<file path="config.mk">
export PLATFORM = asap7
export DESIGN_NAME = debounce_multi
export DESIGN_NICKNAME = d
export VERILOG_FILES = /design/src/rtl/debounce_pkg.sv /design/src/rtl/debounce_chan.sv /design/src/rtl/debounce_multi.sv
export SDC_FILE = /design/constraint.sdc
export NUM_CORES = 1
export LEC_CHECK = 0
export BUFFER_PORTS_ARGS = -buffer_cell BUFx2_ASAP7_75t_R
export CAP_MARGIN = 0
export CORE_ASPECT_RATIO = 0.8
export CORE_MARGIN = 1
export CORE_UTILIZATION = 46
export CORNER = BC
export DETAILED_ROUTE_END_ITERATION = 10
export MAX_ROUTING_LAYER = M5
export PLACE_DENSITY_LB_ADDON = 0.2
export SYNTH_ARGS = -nofsm -noshare
export SYNTH_HDL_FRONTEND = slang
export SYNTH_SLANG_ARGS = --single-unit
</file>
<file path="constraint.sdc">
# times in ps, capacitances in fF
create_clock -name clk -period 490 [get_ports clk]
set_input_delay 73.5 -clock clk [delete_from_list [all_inputs] [get_ports clk]]
set_output_delay 73.5 -clock clk [all_outputs]
set_load 1 [all_outputs]
</file>
<file path="src/rtl/debounce_pkg.sv">
// Shared types and default timing for the multi-channel button debouncer.
// The optional auto-repeat event is enabled by defining DEBOUNCE_AUTO_REPEAT_EN.
package debounce_pkg;

  typedef enum logic [1:0] {
    EVT_PRESS   = 2'd0,
    EVT_RELEASE = 2'd1,
    EVT_LONG    = 2'd2,
    EVT_REPEAT  = 2'd3
  } evt_type_e;

  typedef enum logic [1:0] {
    ST_RELEASED = 2'd0,
    ST_HELD     = 2'd1,
    ST_LONG     = 2'd2
  } chan_state_e;

  // 10 ms debounce, 1 s long press, 200 ms repeat at 25 MHz.
  localparam int DEF_NUM_CH          = 4;
  localparam int DEF_DEBOUNCE_CYCLES = 250000;
  localparam int DEF_LONG_CYCLES     = 25000000;
  localparam int DEF_REPEAT_CYCLES   = 5000000;

  function automatic int ch_width(input int n);
    return (n > 1) ? $clog2(n) : 1;
  endfunction

endpackage

</file>
<file path="src/rtl/debounce_chan.sv">
// One button channel: 2-FF synchroniser, consecutive-sample filter, hold/long/repeat timing.
// Auto-repeat logic exists only when DEBOUNCE_AUTO_REPEAT_EN is defined.
module debounce_chan
  import debounce_pkg::*;
#(
  parameter int DEBOUNCE_CYCLES = DEF_DEBOUNCE_CYCLES,
  parameter int LONG_CYCLES     = DEF_LONG_CYCLES,
  parameter int REPEAT_CYCLES   = DEF_REPEAT_CYCLES,
  parameter bit ACTIVE_LOW      = 1'b0
) (
  input  logic       clk,
  input  logic       rst_n,
  input  logic       btn_i,
  output logic       level_o,
  output logic       press_o,
  output logic       release_o,
  output logic       long_o,
  output logic       repeat_o,
  output logic [1:0] state_o
);

  localparam int DB_W   = $clog2(DEBOUNCE_CYCLES + 1);
  localparam int HOLD_W = $clog2(LONG_CYCLES + 1);

  logic              s0_q, s1_q;
  logic [DB_W-1:0]   cnt_q, cnt_d;
  logic              level_q, level_d;
  logic [HOLD_W-1:0] hold_q, hold_d;
  logic              press_q, release_q, long_q;
  logic              rise, fall, long_hit;
  chan_state_e       state_q, state_d;

  always_comb begin
    cnt_d   = cnt_q;
    level_d = level_q;
    if (s1_q == level_q) begin
      cnt_d = '0;
    end else if (cnt_q == DB_W'(DEBOUNCE_CYCLES - 1)) begin
      level_d = s1_q;
      cnt_d   = '0;
    end else begin
      cnt_d = cnt_q + 1'b1;
    end
  end

  assign rise = level_d & ~level_q;
  assign fall = ~level_d & level_q;

  // Hold count saturates so a long press never retriggers.
  always_comb begin
    hold_d = hold_q;
    if (!level_q) begin
      hold_d = '0;
    end else if (hold_q != HOLD_W'(LONG_CYCLES)) begin
      hold_d = hold_q + 1'b1;
    end
  end

  always_ff @(posedge clk or negedge rst_n) begin
    if (!rst_n) begin
      state_q <= ST_RELEASED;
    end else begin
      state_q <= state_d;
    end
  end

  always_comb begin
    state_d = state_q;
    unique case (state_q)
      ST_RELEASED: if (rise) state_d = ST_HELD;
      ST_HELD: begin
        if (fall) begin
          state_d = ST_RELEASED;
        end else if (hold_q == HOLD_W'(LONG_CYCLES - 1)) begin
          state_d = ST_LONG;
        end
      end
      ST_LONG:     if (fall) state_d = ST_RELEASED;
      default:     state_d = ST_RELEASED;
    endcase
  end

  always_comb begin
    long_hit = (state_q == ST_HELD) && (state_d == ST_LONG);
  end

  always_ff @(posedge clk or negedge rst_n) begin
    if (!rst_n) begin
      s0_q      <= 1'b0;
      s1_q      <= 1'b0;
      cnt_q     <= '0;
      level_q   <= 1'b0;
      hold_q    <= '0;
      press_q   <= 1'b0;
      release_q <= 1'b0;
      long_q    <= 1'b0;
    end else begin
      s0_q      <= btn_i ^ ACTIVE_LOW;
      s1_q      <= s0_q;
      cnt_q     <= cnt_d;
      level_q   <= level_d;
      hold_q    <= hold_d;
      press_q   <= rise;
      release_q <= fall;
      long_q    <= long_hit;
    end
  end

`ifdef DEBOUNCE_AUTO_REPEAT_EN
  localparam int REP_W = $clog2(REPEAT_CYCLES + 1);

  logic [REP_W-1:0] rep_cnt_q, rep_cnt_d;
  logic             rep_hit, rep_q;

  // Repeat period is measured from the long event and only while the level stays high.
  always_comb begin
    rep_cnt_d = rep_cnt_q;
    rep_hit   = 1'b0;
    if (state_d != ST_LONG || long_hit) begin
      rep_cnt_d = '0;
    end else if (rep_cnt_q == REP_W'(REPEAT_CYCLES - 1)) begin
      rep_cnt_d = '0;
      rep_hit   = 1'b1;
    end else begin
      rep_cnt_d = rep_cnt_q + 1'b1;
    end
  end

  always_ff @(posedge clk or negedge rst_n) begin
    if (!rst_n) begin
      rep_cnt_q <= '0;
      rep_q     <= 1'b0;
    end else begin
      rep_cnt_q <= rep_cnt_d;
      rep_q     <= rep_hit;
    end
  end

  assign repeat_o = rep_q;
`else
  assign repeat_o = 1'b0;
`endif

  assign level_o   = level_q;
  assign press_o   = press_q;
  assign release_o = release_q;
  assign long_o    = long_q;
  assign state_o   = state_q;

endmodule

</file>
<file path="src/rtl/debounce_multi.sv">
// Multi-channel debouncer: per-channel filters merged into one event stream via sticky pending bits.
// Define DEBOUNCE_AUTO_REPEAT_EN to add EVT_REPEAT events during long presses.
module debounce_multi
  import debounce_pkg::*;
#(
  parameter int NUM_CH          = DEF_NUM_CH,
  parameter int DEBOUNCE_CYCLES = DEF_DEBOUNCE_CYCLES,
  parameter int LONG_CYCLES     = DEF_LONG_CYCLES,
  parameter bit ACTIVE_LOW      = 1'b0,
  parameter int REPEAT_CYCLES   = DEF_REPEAT_CYCLES,
  localparam int CH_W           = ch_width(NUM_CH)
) (
  input  logic                   clk,
  input  logic                   rst_n,
  input  logic [NUM_CH-1:0]      btn_in,
  output logic [NUM_CH-1:0]      btn_level,
  output logic [NUM_CH-1:0]      btn_press,
  output logic [NUM_CH-1:0]      btn_release,
  output logic                   evt_valid,
  output logic [CH_W-1:0]        evt_ch,
  output evt_type_e              evt_type,
  input  logic                   evt_ready,
  output logic                   evt_overflow,
  input  logic                   ovf_clr,
  output logic [NUM_CH-1:0][1:0] dbg_state
);

  logic [NUM_CH-1:0]      long_pulse, rep_pulse;
  logic [NUM_CH-1:0][3:0] pend_q, pend_d, set_vec, pop_vec, ovf_vec;
  logic                   sel_valid_q;
  logic [CH_W-1:0]        sel_ch_q, pick_ch;
  evt_type_e              sel_type_q, pick_type;
  logic                   pick_found;
  logic                   ovf_q;

  for (genvar c = 0; c < NUM_CH; c++) begin : g_ch
    debounce_chan #(
      .DEBOUNCE_CYCLES (DEBOUNCE_CYCLES),
      .LONG_CYCLES     (LONG_CYCLES),
      .REPEAT_CYCLES   (REPEAT_CYCLES),
      .ACTIVE_LOW      (ACTIVE_LOW)
    ) u_chan (
      .clk       (clk),
      .rst_n     (rst_n),
      .btn_i     (btn_in[c]),
      .level_o   (btn_level[c]),
      .press_o   (btn_press[c]),
      .release_o (btn_release[c]),
      .long_o    (long_pulse[c]),
      .repeat_o  (rep_pulse[c]),
      .state_o   (dbg_state[c])
    );
  end

  // Pending bit positions follow the evt_type_e encoding.
  always_comb begin
    for (int c = 0; c < NUM_CH; c++) begin
      set_vec[c] = {rep_pulse[c], long_pulse[c], btn_release[c], btn_press[c]};
      pop_vec[c] = '0;
      if (sel_valid_q && evt_ready && (sel_ch_q == CH_W'(c))) begin
        pop_vec[c] = 4'b0001 << sel_type_q;
      end
      // A set on the bit being popped re-arms it without counting as a drop.
      ovf_vec[c] = set_vec[c] & pend_q[c] & ~pop_vec[c];
      pend_d[c]  = (pend_q[c] & ~pop_vec[c]) | set_vec[c];
    end
  end

  always_comb begin
    pick_found = 1'b0;
    pick_ch    = '0;
    pick_type  = EVT_PRESS;
    for (int c = 0; c < NUM_CH; c++) begin
      if (!pick_found && (|pend_q[c])) begin
        pick_found = 1'b1;
        pick_ch    = CH_W'(c);
        if (pend_q[c][EVT_PRESS])       pick_type = EVT_PRESS;
        else if (pend_q[c][EVT_LONG])   pick_type = EVT_LONG;
        else if (pend_q[c][EVT_REPEAT]) pick_type = EVT_REPEAT;
        else                            pick_type = EVT_RELEASE;
      end
    end
  end

  // Handshake: an event transfers on a cycle with evt_valid && evt_ready; while
  // evt_valid is high and evt_ready low, evt_ch/evt_type hold and are never
  // replaced by newer or higher-priority events. A new pick is loaded only when idle.
  always_ff @(posedge clk or negedge rst_n) begin
    if (!rst_n) begin
      pend_q      <= '0;
      sel_valid_q <= 1'b0;
      sel_ch_q    <= '0;
      sel_type_q  <= EVT_PRESS;
      ovf_q       <= 1'b0;
    end else begin
      pend_q <= pend_d;
      if (!sel_valid_q) begin
        sel_valid_q <= pick_found;
        if (pick_found) begin
          sel_ch_q   <= pick_ch;
          sel_type_q <= pick_type;
        end
      end else if (evt_ready) begin
        sel_valid_q <= 1'b0;
      end
      if (ovf_clr) begin
        ovf_q <= 1'b0;
      end else if (|ovf_vec) begin
        ovf_q <= 1'b1;
      end
    end
  end

  assign evt_valid    = sel_valid_q;
  assign evt_ch       = sel_ch_q;
  assign evt_type     = sel_type_q;
  assign evt_overflow = ovf_q;

endmodule

</file>
==> results.py, run 1 <==
metrics = {
    "power_and_ir_drop": {
        "p_per_area_nw_per_um2": 6420,
        "p_total_mw": 1.20,
        "vdd_drop_max_v": 0.00408,
        "p_leak_nw": 81.7,
    },
    "critical_path": {
        "crit_type": "reg2out",
        "crit_required_ps": 417,
        "rr_startpoint": "g_ch[0].u_chan.hold_q[0]$_DFFE_PN0P_",
        "worst-path-max-fanout": 26,
        "worstPathArrival_ps": 245,
        "crit_chain": "INVx1 -> BUFx2",
        "r2r_slack_ps": 225,
        "crit_path_max_incr_delay_ps": 78,
        "cp-end-kind": "output port",
        "worstSetupStartpointType": "register",
        "reg2reg_to": "g_ch[0].u_chan.hold_q[22]$_DFFE_PN0P_",
        "ff2ff_path_depth": 5,
        "crit_slowest_cell": "INVx1",
    },
    "yosys": {
        "syn_area_per_cell_um2": 0.151,
        "yosysSeqAreaShare_pct": 51.0,
        "ys_ff_latch": 226,
        "yosysWarnings": 1,
        "synth_area_leaders": "DFFASRHQNx1, AND3x1, NAND2x1, OR3x1, OR4x1",
        "syn-instance-count": 1115,
        "netlist-cell-type-count": 37,
        "synth_area_um2": 168,
        "yosys.area.top_type": "DFFASRHQNx1",
        "synth_top_cell_area_share_pct": 51.0,
    },
    "clocking": {
        "numCtsBuffers": 14,
        "clk_latency_ps": 65,
        "ctsResizeCount": 0,
        "postCtsHoldBufs": 0,
        "clockBufferDepth": 3,
        "cts_root_buf": "BUFx8",
        "clk_pin_slew_ps": 15,
        "cts_tree": "done",
        "clkSinkCount": 226,
        "postCtsSetupRepairBufs": 0,
        "htreeDepth": 1,
    },
    "route": {
        "wl_m3_um": 1360,
        "drt_iter0_drc": 305,
        "dr_wl_m4_um": 165,
        "wirelength_m2_um": 1240,
        "drt-wirelength-per-cell_um": 1.91,
        "routed_wl_um": 2830,
        "num_vias": 10760,
        "antenna_left": 0,
        "drcViolationCount": 0,
        "drt_pass1_iterations": 4,
        "detail_route.vias_per_cell": 7.27,
    },
    "sta": {
        "hold_ws_ps": 7.06,
        "finalCritPeriodShare_pct": 65.0,
        "hold_violations": 0,
        "maxSlewViolCount": 7,
        "rsz0062_at_grt": "false",
        "setup_viol": 0,
        "setup_tns_ps": 0,
        "tightestPinTransition_ps": 322,
        "slew-limit-headroom_pct": -0.524,
        "worst_clock_skew_ps": 6.42,
        "fmax_mhz": 3140,
        "finalCriticalPeriod_ps": 318,
    },
    "placement": {
        "placed_cells": 1458,
        "globalplace.congestion": 0.639,
        "io_buffers": 33,
        "dpl.hpwl_um": 1980,
    },
    "cells_and_area": {
        "fin_nets": 1356,
        "drive_above_1_share_pct": 16.8,
        "n_antenna_cell": 0,
        "area_delta_synth_final_pct": 11.1,
        "nFillCells": 1903,
        "fin_cells": 1481,
    },
    "die": {
        "row_count": 63,
        "fp.dieH_um": 19.1,
        "ios": 34,
        "dieArea_um2": 446,
        "die_w_um": 23.4,
        "start_util_pct": 46.3,
        "core_area_um2": 363,
    },
    "worst_hold_path": {
        "hold_end": "g_ch[0].u_chan.s0_q$_DFF_PN0_",
        "worstHoldStart": "btn_in[0]",
        "hp-class": "in2reg",
        "whs_path_depth": 1,
    },
    "grt": {
        "grt_usage_pct": 9.83,
        "first_global_vias": 9599,
        "grt_overflow_total": 0,
        "grt_pass1_wl_um": 4640,
        "grt_max_degree": 114,
    },
    "run_status": {
        "outcome": "finished, violations left",
        "violations": "slew limit",
    },
    "flow_run": {
        "maxCapViolations": 0,
    },
}
[worst max-delay path by stage]
stage | from | endpoint | slack (ps) | depth (start not counted)
3_3_place_gp | g_ch[0].u_chan.hold_q[0]$_DFFE_PN0P_ | g_ch[0].u_chan.hold_q[22]$_DFFE_PN0P_ | 233 | 5
3_5_place_dp | g_ch[0].u_chan.hold_q[0]$_DFFE_PN0P_ | g_ch[0].u_chan.hold_q[22]$_DFFE_PN0P_ | 229 | 5
6_report | g_ch[1].u_chan.level_o$_DFF_PN0_ | btn_level[1] | 172 | 2
4_1_cts | g_ch[1].u_chan.level_o$_DFF_PN0_ | btn_level[1] | 174 | 2
5_1_grt | g_ch[1].u_chan.level_o$_DFF_PN0_ | btn_level[1] | 165 | 2
2_1_floorplan | g_ch[1].u_chan.cnt_q[1]$_DFF_PN0_ | g_ch[1].u_chan.cnt_q[15]$_DFF_PN0_ | 244 | 6
[synthesized netlist by cell type]
master,n
DFFASRHQNx1,226
AND3x1,132
NAND2x1,120
INVx1,98
OR3x1,91
AND2x2,52
OR4x1,47
OR2x2,43
BUFx2,40
OAI21x1,35
OR5x1,31
XOR2x2,28
AND4x1,24
AO21x1,23
NOR2x1,21
AOI21x1,19
OA21x2,16
NOR3x1,9
OA211x2,9
AOI211x1,8
AND5x1,6
AO221x1,4
AO32x1,4
OA31x2,4
OR3x4,4
BUFx3,3
OR2x4,3
OR4x2,3
XNOR2x2,3
NAND3x1,2
AO31x2,1
AOI221x1,1
BUFx6f,1
OA33x2,1
OR3x2,1
OR5x2,1
TIEHIx1,1
[cell type report]
| type | count | area [um2] | share of cell area, % |
|---|---|---|---|
| Tap cell | 126 | 3.67 | 1.97 |
| Inverter | 98 | 4.29 | 2.29 |
| Timing Repair Buffer | 36 | 2.76 | 1.48 |
| Clock buffer | 18 | 5.02 | 2.68 |
| Clock inverter | 5 | 0.700 | 0.375 |
| Multi-Input combinational cell | 746 | 74.8 | 40.0 |
| Sequential cell | 226 | 85.7 | 45.9 |
| Tie cell | 226 | 9.89 | 5.29 |
[kinds of logic (layout without fill, tap and decap cells)]
family | Yosys count | after routing | synth area share [%]
AND/OR/NAND/NOR | 590 | 590 | 32.7
XOR/XNOR | 31 | 31 | 2.96
flip-flops | 226 | 226 | 51.0
AO/OA/AOI/OAI | 125 | 125 | 8.86
buffers and inverters | 142 | 157 | 4.53
other | 1 | 226 | 0.0260
[routing by layer]
metal / part of all wire, % / vias up / global-route usage, %
M3: 48 / 380 / 14.7
M6: 0 / 0 / -
M1: - / 4116 / -
M7: 0 / - / -
M2: 44 / 6211 / 19.9
M4: 5.8 / 53 / 1.13
M5: 2.4 / 0 / 1.29
[critical path, delay by kind of cell (launching register included)]
family	cells	cell delay, ps
buffers and inverters	2	108
DFF	1	67
[power breakdown]
| part | internal [mW] | switching, mW | leakage, nW |
|---|---|---|---|
| Combinational | 0.0634 | 0.0957 | 53.4 |
| Clock | 0.295 | 0.253 | 5.36 |
| Sequential | 0.448 | 0.0442 | 23.0 |
| Total | 0.806 | 0.393 | 81.7 |
[metrics by stage]
step	util, %	cell area, um2	setup slack [ps]
global placement	49.9	181	233
global route	51.5	187	165
floorplan	-	178	244
CTS	51.5	187	174
detailed placement	49.9	181	229
finish	51.5	187	172
[sequential cells by signal (all words and copies together) (netlist names), 4 cells and up]
register	cells
g_ch.u_chan.press_o	4
g_ch.u_chan.cnt_q	72
g_ch.u_chan.long_o	4
g_ch.u_chan.level_o	4
g_ch.u_chan.hold_q	100
g_ch.u_chan.state_o	8
g_ch.u_chan.release_o	4
g_ch.u_chan.s0_q	4
pend_q	16
g_ch.u_chan.s1_q	4
[placed cells by master, fill, tap and decap left out, types with 2 or more instances in the layout]
cell,netlist,final
NOR2x1,21,21
OA31x2,4,4
BUFx2,40,32
OR4x1,47,47
BUFx3,3,2
XNOR2x2,3,3
NOR3x1,9,9
INVx3,0,2
OR5x1,31,31
OR2x4,3,3
OA211x2,9,9
OR4x2,3,3
AND3x1,132,132
AOI211x1,8,8
XOR2x2,28,28
AND2x2,52,52
AO21x1,23,23
AND5x1,6,6
NAND2x1,120,120
OR3x4,4,4
OA21x2,16,16
NAND3x1,2,2
TIEHIx1,1,226
AOI21x1,19,19
BUFx8,0,4
OAI21x1,35,35
OR3x1,91,91
DFFASRHQNx1,226,226
BUFx12,0,2
INVx5,0,2
BUFx16f,0,12
OR2x2,43,43
AO221x1,4,4
INVx1,98,98
AND4x1,24,24
AO32x1,4,4
Note: power is estimated with default switching activity, not from simulation.
==> run 2, diff against run 1 <==
Settings changed: ABC_AREA set to 1.
Clock period 490 ps to 250 ps, I/O delays scaled along.
==> results.py, run 2 <==
metrics = {
    "critical_path": {
        "reg2reg_to": "g_ch[0].u_chan.hold_q[22]$_DFFE_PN0P_",
        "r2r_slack_ps": 36,
        "crit_path_max_incr_delay_ps": 69,
        "ff2ff_path_depth": 8,
        "worstSetupStartpointType": "register",
        "crit_slowest_cell": "DFFASRHQNx1",
        "crit_chain": "INVx3 -> BUFx2",
        "cp-end-kind": "output port",
        "endpoint": "btn_level[0]",
        "crit_type": "reg2out",
        "cp-startpoint": "g_ch[0].u_chan.level_o$_DFF_PN0_",
        "worstPathArrival_ps": 199,
        "crit_required_ps": 213,
        "rr_startpoint": "g_ch[0].u_chan.hold_q[0]$_DFFE_PN0P_",
        "worst-path-max-fanout": 20,
    },
    "clocking": {
        "clkSinkCount": 226,
        "clk_latency_ps": 64,
        "cts_tree": "done",
        "cts_root_buf": "BUFx8",
        "clockBufferDepth": 3,
        "clk_pin_slew_ps": 15,
        "htreeDepth": 1,
        "numCtsBuffers": 14,
    },
    "power_and_ir_drop": {
        "p_per_area_nw_per_um2": 11700,
        "vdd_drop_max_v": 0.00653,
        "p_total_mw": 2.53,
        "p_leak_nw": 98.3,
    },
    "route": {
        "drcViolationCount": 0,
        "antenna_left": 0,
        "num_vias": 12372,
        "routed_wl_um": 3320,
        "drt-wirelength-per-cell_um": 1.80,
        "drt_iter0_drc": 255,
        "detail_route.vias_per_cell": 6.70,
        "drt_pass1_iterations": 4,
    },
    "sta": {
        "hold_ws_ps": 4.51,
        "tightestPinTransition_ps": 110,
        "rsz0062_at_grt": "false",
        "setup_viol": 0,
        "fmax_mhz": 4240,
        "hold_violations": 0,
        "finalCritPeriodShare_pct": 94.4,
        "worst_clock_skew_ps": 6.55,
        "setup_tns_ps": 0,
        "slew-limit-headroom_pct": 65.7,
        "maxSlewViolCount": 0,
        "finalCriticalPeriod_ps": 236,
    },
    "die": {
        "dieArea_um2": 508,
        "ios": 34,
        "die_w_um": 25.0,
        "fp.dieH_um": 20.4,
        "row_count": 67,
        "core_area_um2": 414,
        "start_util_pct": 46.8,
    },
    "yosys": {
        "yosys.area.top_type": "DFFASRHQNx1",
        "synth_top_cell_area_share_pct": 44.2,
        "yosysMostFrequentCell": "DFFASRHQNx1",
        "ys_ff_latch": 226,
        "syn_area_per_cell_um2": 0.135,
        "yosysSeqAreaShare_pct": 44.2,
        "yosysWarnings": 1,
        "syn-instance-count": 1434,
        "ys.flop_type": "DFFASRHQNx1",
        "synth_area_leaders": "DFFASRHQNx1, NOR2x1, NAND2x1, AND3x1, INVx1",
        "async_reset_ff_share_pct": 100,
        "synth_area_um2": 194,
        "netlist-cell-type-count": 35,
        "synthTopCellsByCount": "DFFASRHQNx1, INVx1, NOR2x1",
    },
    "cells_and_area": {
        "layout_common_cells": "DFFASRHQNx1, TIEHIx1, INVx1",
        "largest_reg_flops": 100,
        "n_antenna_cell": 0,
        "fin_cells": 1847,
        "drive_above_1_share_pct": 15.9,
        "multi_input_area_um2": 95.5,
        "fin_nets": 1713,
        "area_delta_synth_final_pct": 11.4,
        "reg_top3": "g_ch.u_chan.hold_q: 100 flops, g_ch.u_chan.cnt_q: 72 flops, pend_q: 16 flops",
        "register_area_um2": 85.7,
        "nFillCells": 2217,
        "largest-register": "g_ch.u_chan.hold_q",
    },
    "placement": {
        "globalplace.congestion": 0.617,
        "placed_cells": 1804,
        "io_buffers": 33,
        "dpl.hpwl_um": 2510,
    },
    "grt": {
        "grt_usage_pct": 10.4,
        "grt_overflow_total": 0,
        "first_global_vias": 11214,
        "grt_max_degree": 47,
        "grt_pass1_wl_um": 5460,
    },
    "flow_run": {
        "maxCapViolations": 0,
    },
    "worst_hold_path": {
        "hp-class": "in2async",
    },
    "run_status": {
        "outcome": "finished clean",
    },
}
[run 2: changes by cell type in the layout (fill, tap and decap cells not counted), moves of 20 or more]
| cell | change |
|---|---|
| AO21x1 | +29 |
| NAND3x1 | +35 |
| AOI21x1 | +39 |
| INVx1 | +112 |
| OR2x2 | -30 |
| NOR2x1 | +180 |
| NAND2x1 | +36 |
| OR5x1 | -29 |
| BUFx2 | +21 |
| NOR2x2 | +20 |
| OR4x1 | -27 |
| OR3x1 | -86 |
[run 2: worst min-delay path by stage]
stage	startpoint	endpoint	slack (ps)	cells after the start
2_1_floorplan	rst_n	evt_ch[0]$_DFFE_PN0P_	21	0
3_3_place_gp	g_ch[1].u_chan.s0_q$_DFF_PN0_	g_ch[1].u_chan.s1_q$_DFF_PN0_	31	1
3_5_place_dp	g_ch[0].u_chan.s0_q$_DFF_PN0_	g_ch[0].u_chan.s1_q$_DFF_PN0_	32	1
4_1_cts	btn_in[1]	g_ch[1].u_chan.s0_q$_DFF_PN0_	5	4
5_1_grt	btn_in[1]	g_ch[1].u_chan.s0_q$_DFF_PN0_	3	4
6_report	rst_n	g_ch[3].u_chan.release_o$_DFF_PN0_	5	3
[run 2: layer usage]
layer	routed length [um]	part of all wire [%]	GRT usage, %
M7	0	0	-
M6	0	0	-
M2	1530	46	21.7
M5	70	2.1	1.27
M3	1520	46	14.9
M4	195	5.9	1.30
[run 2: final cells by class]
| type | count | share of cell area (%) |
|---|---|---|
| Clock inverter | 4 | 0.277 |
| Timing Repair Buffer | 65 | 2.41 |
| Tap cell | 134 | 1.81 |
| Clock buffer | 20 | 2.39 |
| Sequential cell | 226 | 39.7 |
| Tie cell | 226 | 4.58 |
| Inverter | 222 | 4.62 |
| Multi-Input combinational cell | 950 | 44.2 |
[run 2: critical path, delay by kind of cell (launching register included)]
kind | cells | cell delay, ps
DFF | 1 | 69
buffers and inverters | 2 | 64
[run 2: report_power, final]
group	leakage (nW)	total, mW	internal [mW]	switching [mW]
registers	23.0	0.980	0.889	0.0906
clock network	5.42	1.08	0.585	0.495
logic	69.9	0.468	0.170	0.297
total	98.3	2.53	1.64	0.882
[run 2: repair_timing]
| item | CTS | global route |
|---|---|---|
| setup endpoints to repair | 1 | 0 |
| resized for setup | 1 | 0 |
| hold buffers | 19 | 0 |
| endpoints found under the hold margin | 38 | 0 |
| setup buffers | 0 | 0 |
[run 2: cell families after synthesis]
logic type | count (synthesis) | synth area share, %
other | 1 | 0.0226
flip-flops | 226 | 44.2
XOR/XNOR | 14 | 1.16
AND/OR/NAND/NOR | 738 | 37.2
AO/OA/AOI/OAI | 198 | 10.9
buffers and inverters | 257 | 6.53
[run 2: stage by stage]
step,utilization (%),instance area [um2],worst slack (ps)
after global placement,50.4,209,41.9
after floorplan,-,204,61.8
after CTS,52.1,216,9.72
final,52.1,216,13.9
after global routing,52.1,216,4.74
after detailed placement,50.4,209,39.2
==> run 3, diff against run 2 <==
Settings changed: CELL_PAD_IN_SITES_DETAIL_PLACEMENT set to 2, CELL_PAD_IN_SITES_GLOBAL_PLACEMENT set to 2, CORE_UTILIZATION 46 to 40, CTS_BUF_LIST set to BUFx8_ASAP7_75t_R, RECOVER_POWER set to 25.
==> results.py, run 3 (synthesis results as in run 2) <==
metrics = {
    "clocking": {
        "cts_tree": "done",
        "clockBufferDepth": 3,
        "clkSinkCount": 226,
        "numCtsBuffers": 28,
        "clk_latency_ps": 64,
        "htreeDepth": 1,
        "cts_root_buf": "BUFx8",
        "clk_pin_slew_ps": 12,
    },
    "route": {
        "drcViolationCount": 0,
        "dr_wl_m4_um": 172,
        "drt_iter0_drc": 227,
        "wl_m3_um": 1910,
        "routed_wl_um": 3950,
        "drt_pass1_iterations": 4,
        "wirelength_m2_um": 1800,
        "num_vias": 12837,
        "antenna_left": 0,
        "detail_route.vias_per_cell": 6.79,
        "drt-wirelength-per-cell_um": 2.09,
    },
    "placement": {
        "placed_area_um2": 209,
        "place_ws_ps": 36.8,
        "io_buffers": 33,
        "globalplace.congestion": 0.633,
        "dpl.hpwl_um": 3000,
        "placed_cells": 1815,
    },
    "cells_and_area": {
        "reg_top3": "g_ch.u_chan.hold_q: 100 flops, g_ch.u_chan.cnt_q: 72 flops, pend_q: 16 flops",
        "largest-register": "g_ch.u_chan.hold_q",
        "fin_cells": 1890,
        "finalInstanceArea_um2": 218,
        "layout_common_cells": "DFFASRHQNx1, TIEHIx1, INVx1",
        "largest_reg_flops": 100,
        "drive_above_1_share_pct": 17.1,
        "post-route-util_pct": 45.6,
        "fin_nets": 1732,
        "n_antenna_cell": 0,
        "area_delta_synth_final_pct": 12.4,
    },
    "critical_path": {
        "cp-startpoint": "g_ch[3].u_chan.level_o$_DFF_PN0_",
        "crit_required_ps": 213,
        "worstPathArrival_ps": 181,
        "ff2ff_path_depth": 7,
        "worst-path-max-fanout": 9,
        "r2r_slack_ps": 34,
        "crit_type": "reg2out",
        "worstSetupStartpointType": "register",
        "cp-end-kind": "output port",
        "reg2reg_to": "g_ch[0].u_chan.hold_q[14]$_DFFE_PN0P_",
        "rr_startpoint": "g_ch[0].u_chan.hold_q[0]$_DFFE_PN0P_",
    },
    "sta": {
        "setup_viol": 0,
        "fmax_mhz": 4580,
        "setup_tns_ps": 0,
        "hold_violations": 0,
        "maxSlewViolCount": 0,
        "worst_clock_skew_ps": 4.92,
        "slew-limit-headroom_pct": 30.9,
        "finalCritPeriodShare_pct": 87.3,
        "finalCriticalPeriod_ps": 218,
        "rsz0062_at_grt": "false",
        "hold_ws_ps": 7.31,
        "setup_ws_ps": 31.6,
        "tightestPinTransition_ps": 221,
    },
    "power_and_ir_drop": {
        "power_frac_clock_pct": 45.1,
        "p_sw_mw": 0.910,
        "power_frac_seq_pct": 37.0,
        "swShare_pct": 34.3,
        "p_leak_nw": 99.1,
        "p_per_area_nw_per_um2": 12200,
        "combPwrFrac_pct": 17.9,
        "p_total_mw": 2.65,
        "intPower_mw": 1.74,
        "vdd_drop_max_v": 0.00479,
    },
    "grt": {
        "grt_overflow_total": 0,
        "grt_pass1_wl_um": 6400,
        "grt_usage_pct": 10.8,
        "grt_max_degree": 52,
        "first_global_vias": 12686,
    },
    "flow_run": {
        "maxCapViolations": 0,
    },
    "die": {
        "start_util_pct": 40.6,
        "core_area_um2": 478,
        "row_count": 72,
        "dieArea_um2": 577,
        "die_w_um": 26.6,
        "ios": 34,
        "fp.dieH_um": 21.7,
    },
    "worst_hold_path": {
        "hold_end": "g_ch[0].u_chan.s0_q$_DFF_PN0_",
        "worstHoldStart": "btn_in[0]",
        "hp-class": "in2reg",
        "whs_path_depth": 4,
    },
    "run_status": {
        "outcome": "finished clean",
    },
}
## run 3: metal layers
| layer | part of all wire (%) | global-route usage, % | vias up |
|---|---|---|---|
| M5 | 1.9 | 1.16 | 0 |
| M1 | - | - | 4955 |
| M7 | 0 | - | - |
| M6 | 0 | - | 0 |
| M4 | 4.4 | 1.49 | 64 |
| M2 | 45 | 21.3 | 7524 |
| M3 | 48 | 16.5 | 294 |
## run 3: layout make-up
cell class | instances | area (um2)
repair buffers | 70 | 5.34
fillers | 3127 | 260
clock inverters | 15 | 0.802
flip-flops and latches | 226 | 85.7
multi-input cells | 950 | 95.5
tie cells | 226 | 9.89
inverters | 222 | 9.99
well taps | 144 | 4.20
clock buffers | 37 | 6.47
## run 3: worst max path at each step
stage,endpoint,slack [ps]
2_1_floorplan,g_ch[3].u_chan.hold_q[11]$_DFFE_PN0P_,62
3_3_place_gp,g_ch[0].u_chan.hold_q[22]$_DFFE_PN0P_,39
3_5_place_dp,g_ch[0].u_chan.hold_q[22]$_DFFE_PN0P_,37
4_1_cts,btn_level[0],4
5_1_grt,btn_level[2],21
6_report,btn_level[3],32
## run 3: repair_timing
action,in CTS,in global routing
hold buffers,19,1
endpoints found under the setup margin,1,1
resized for setup,1,0
endpoints found under the hold margin,63,1
setup buffers,0,3
## run 3: critical path: stages, from the launching register on
cell	delay (ps)
DFFASRHQNx1	45
BUFx3	23
INVx1	27
BUFx2	21
## run 3: power groups by stage
stage / logic (mW) / registers, mW / clock network (mW)
floorplan: 0.416 / 0.969 / 0
global placement: 0.467 / 0.998 / 0
detailed placement: 0.471 / 0.999 / 0
CTS: 0.480 / 0.981 / 1.22
global route: 0.502 / 0.986 / 1.26
finish: 0.475 / 0.980 / 1.20
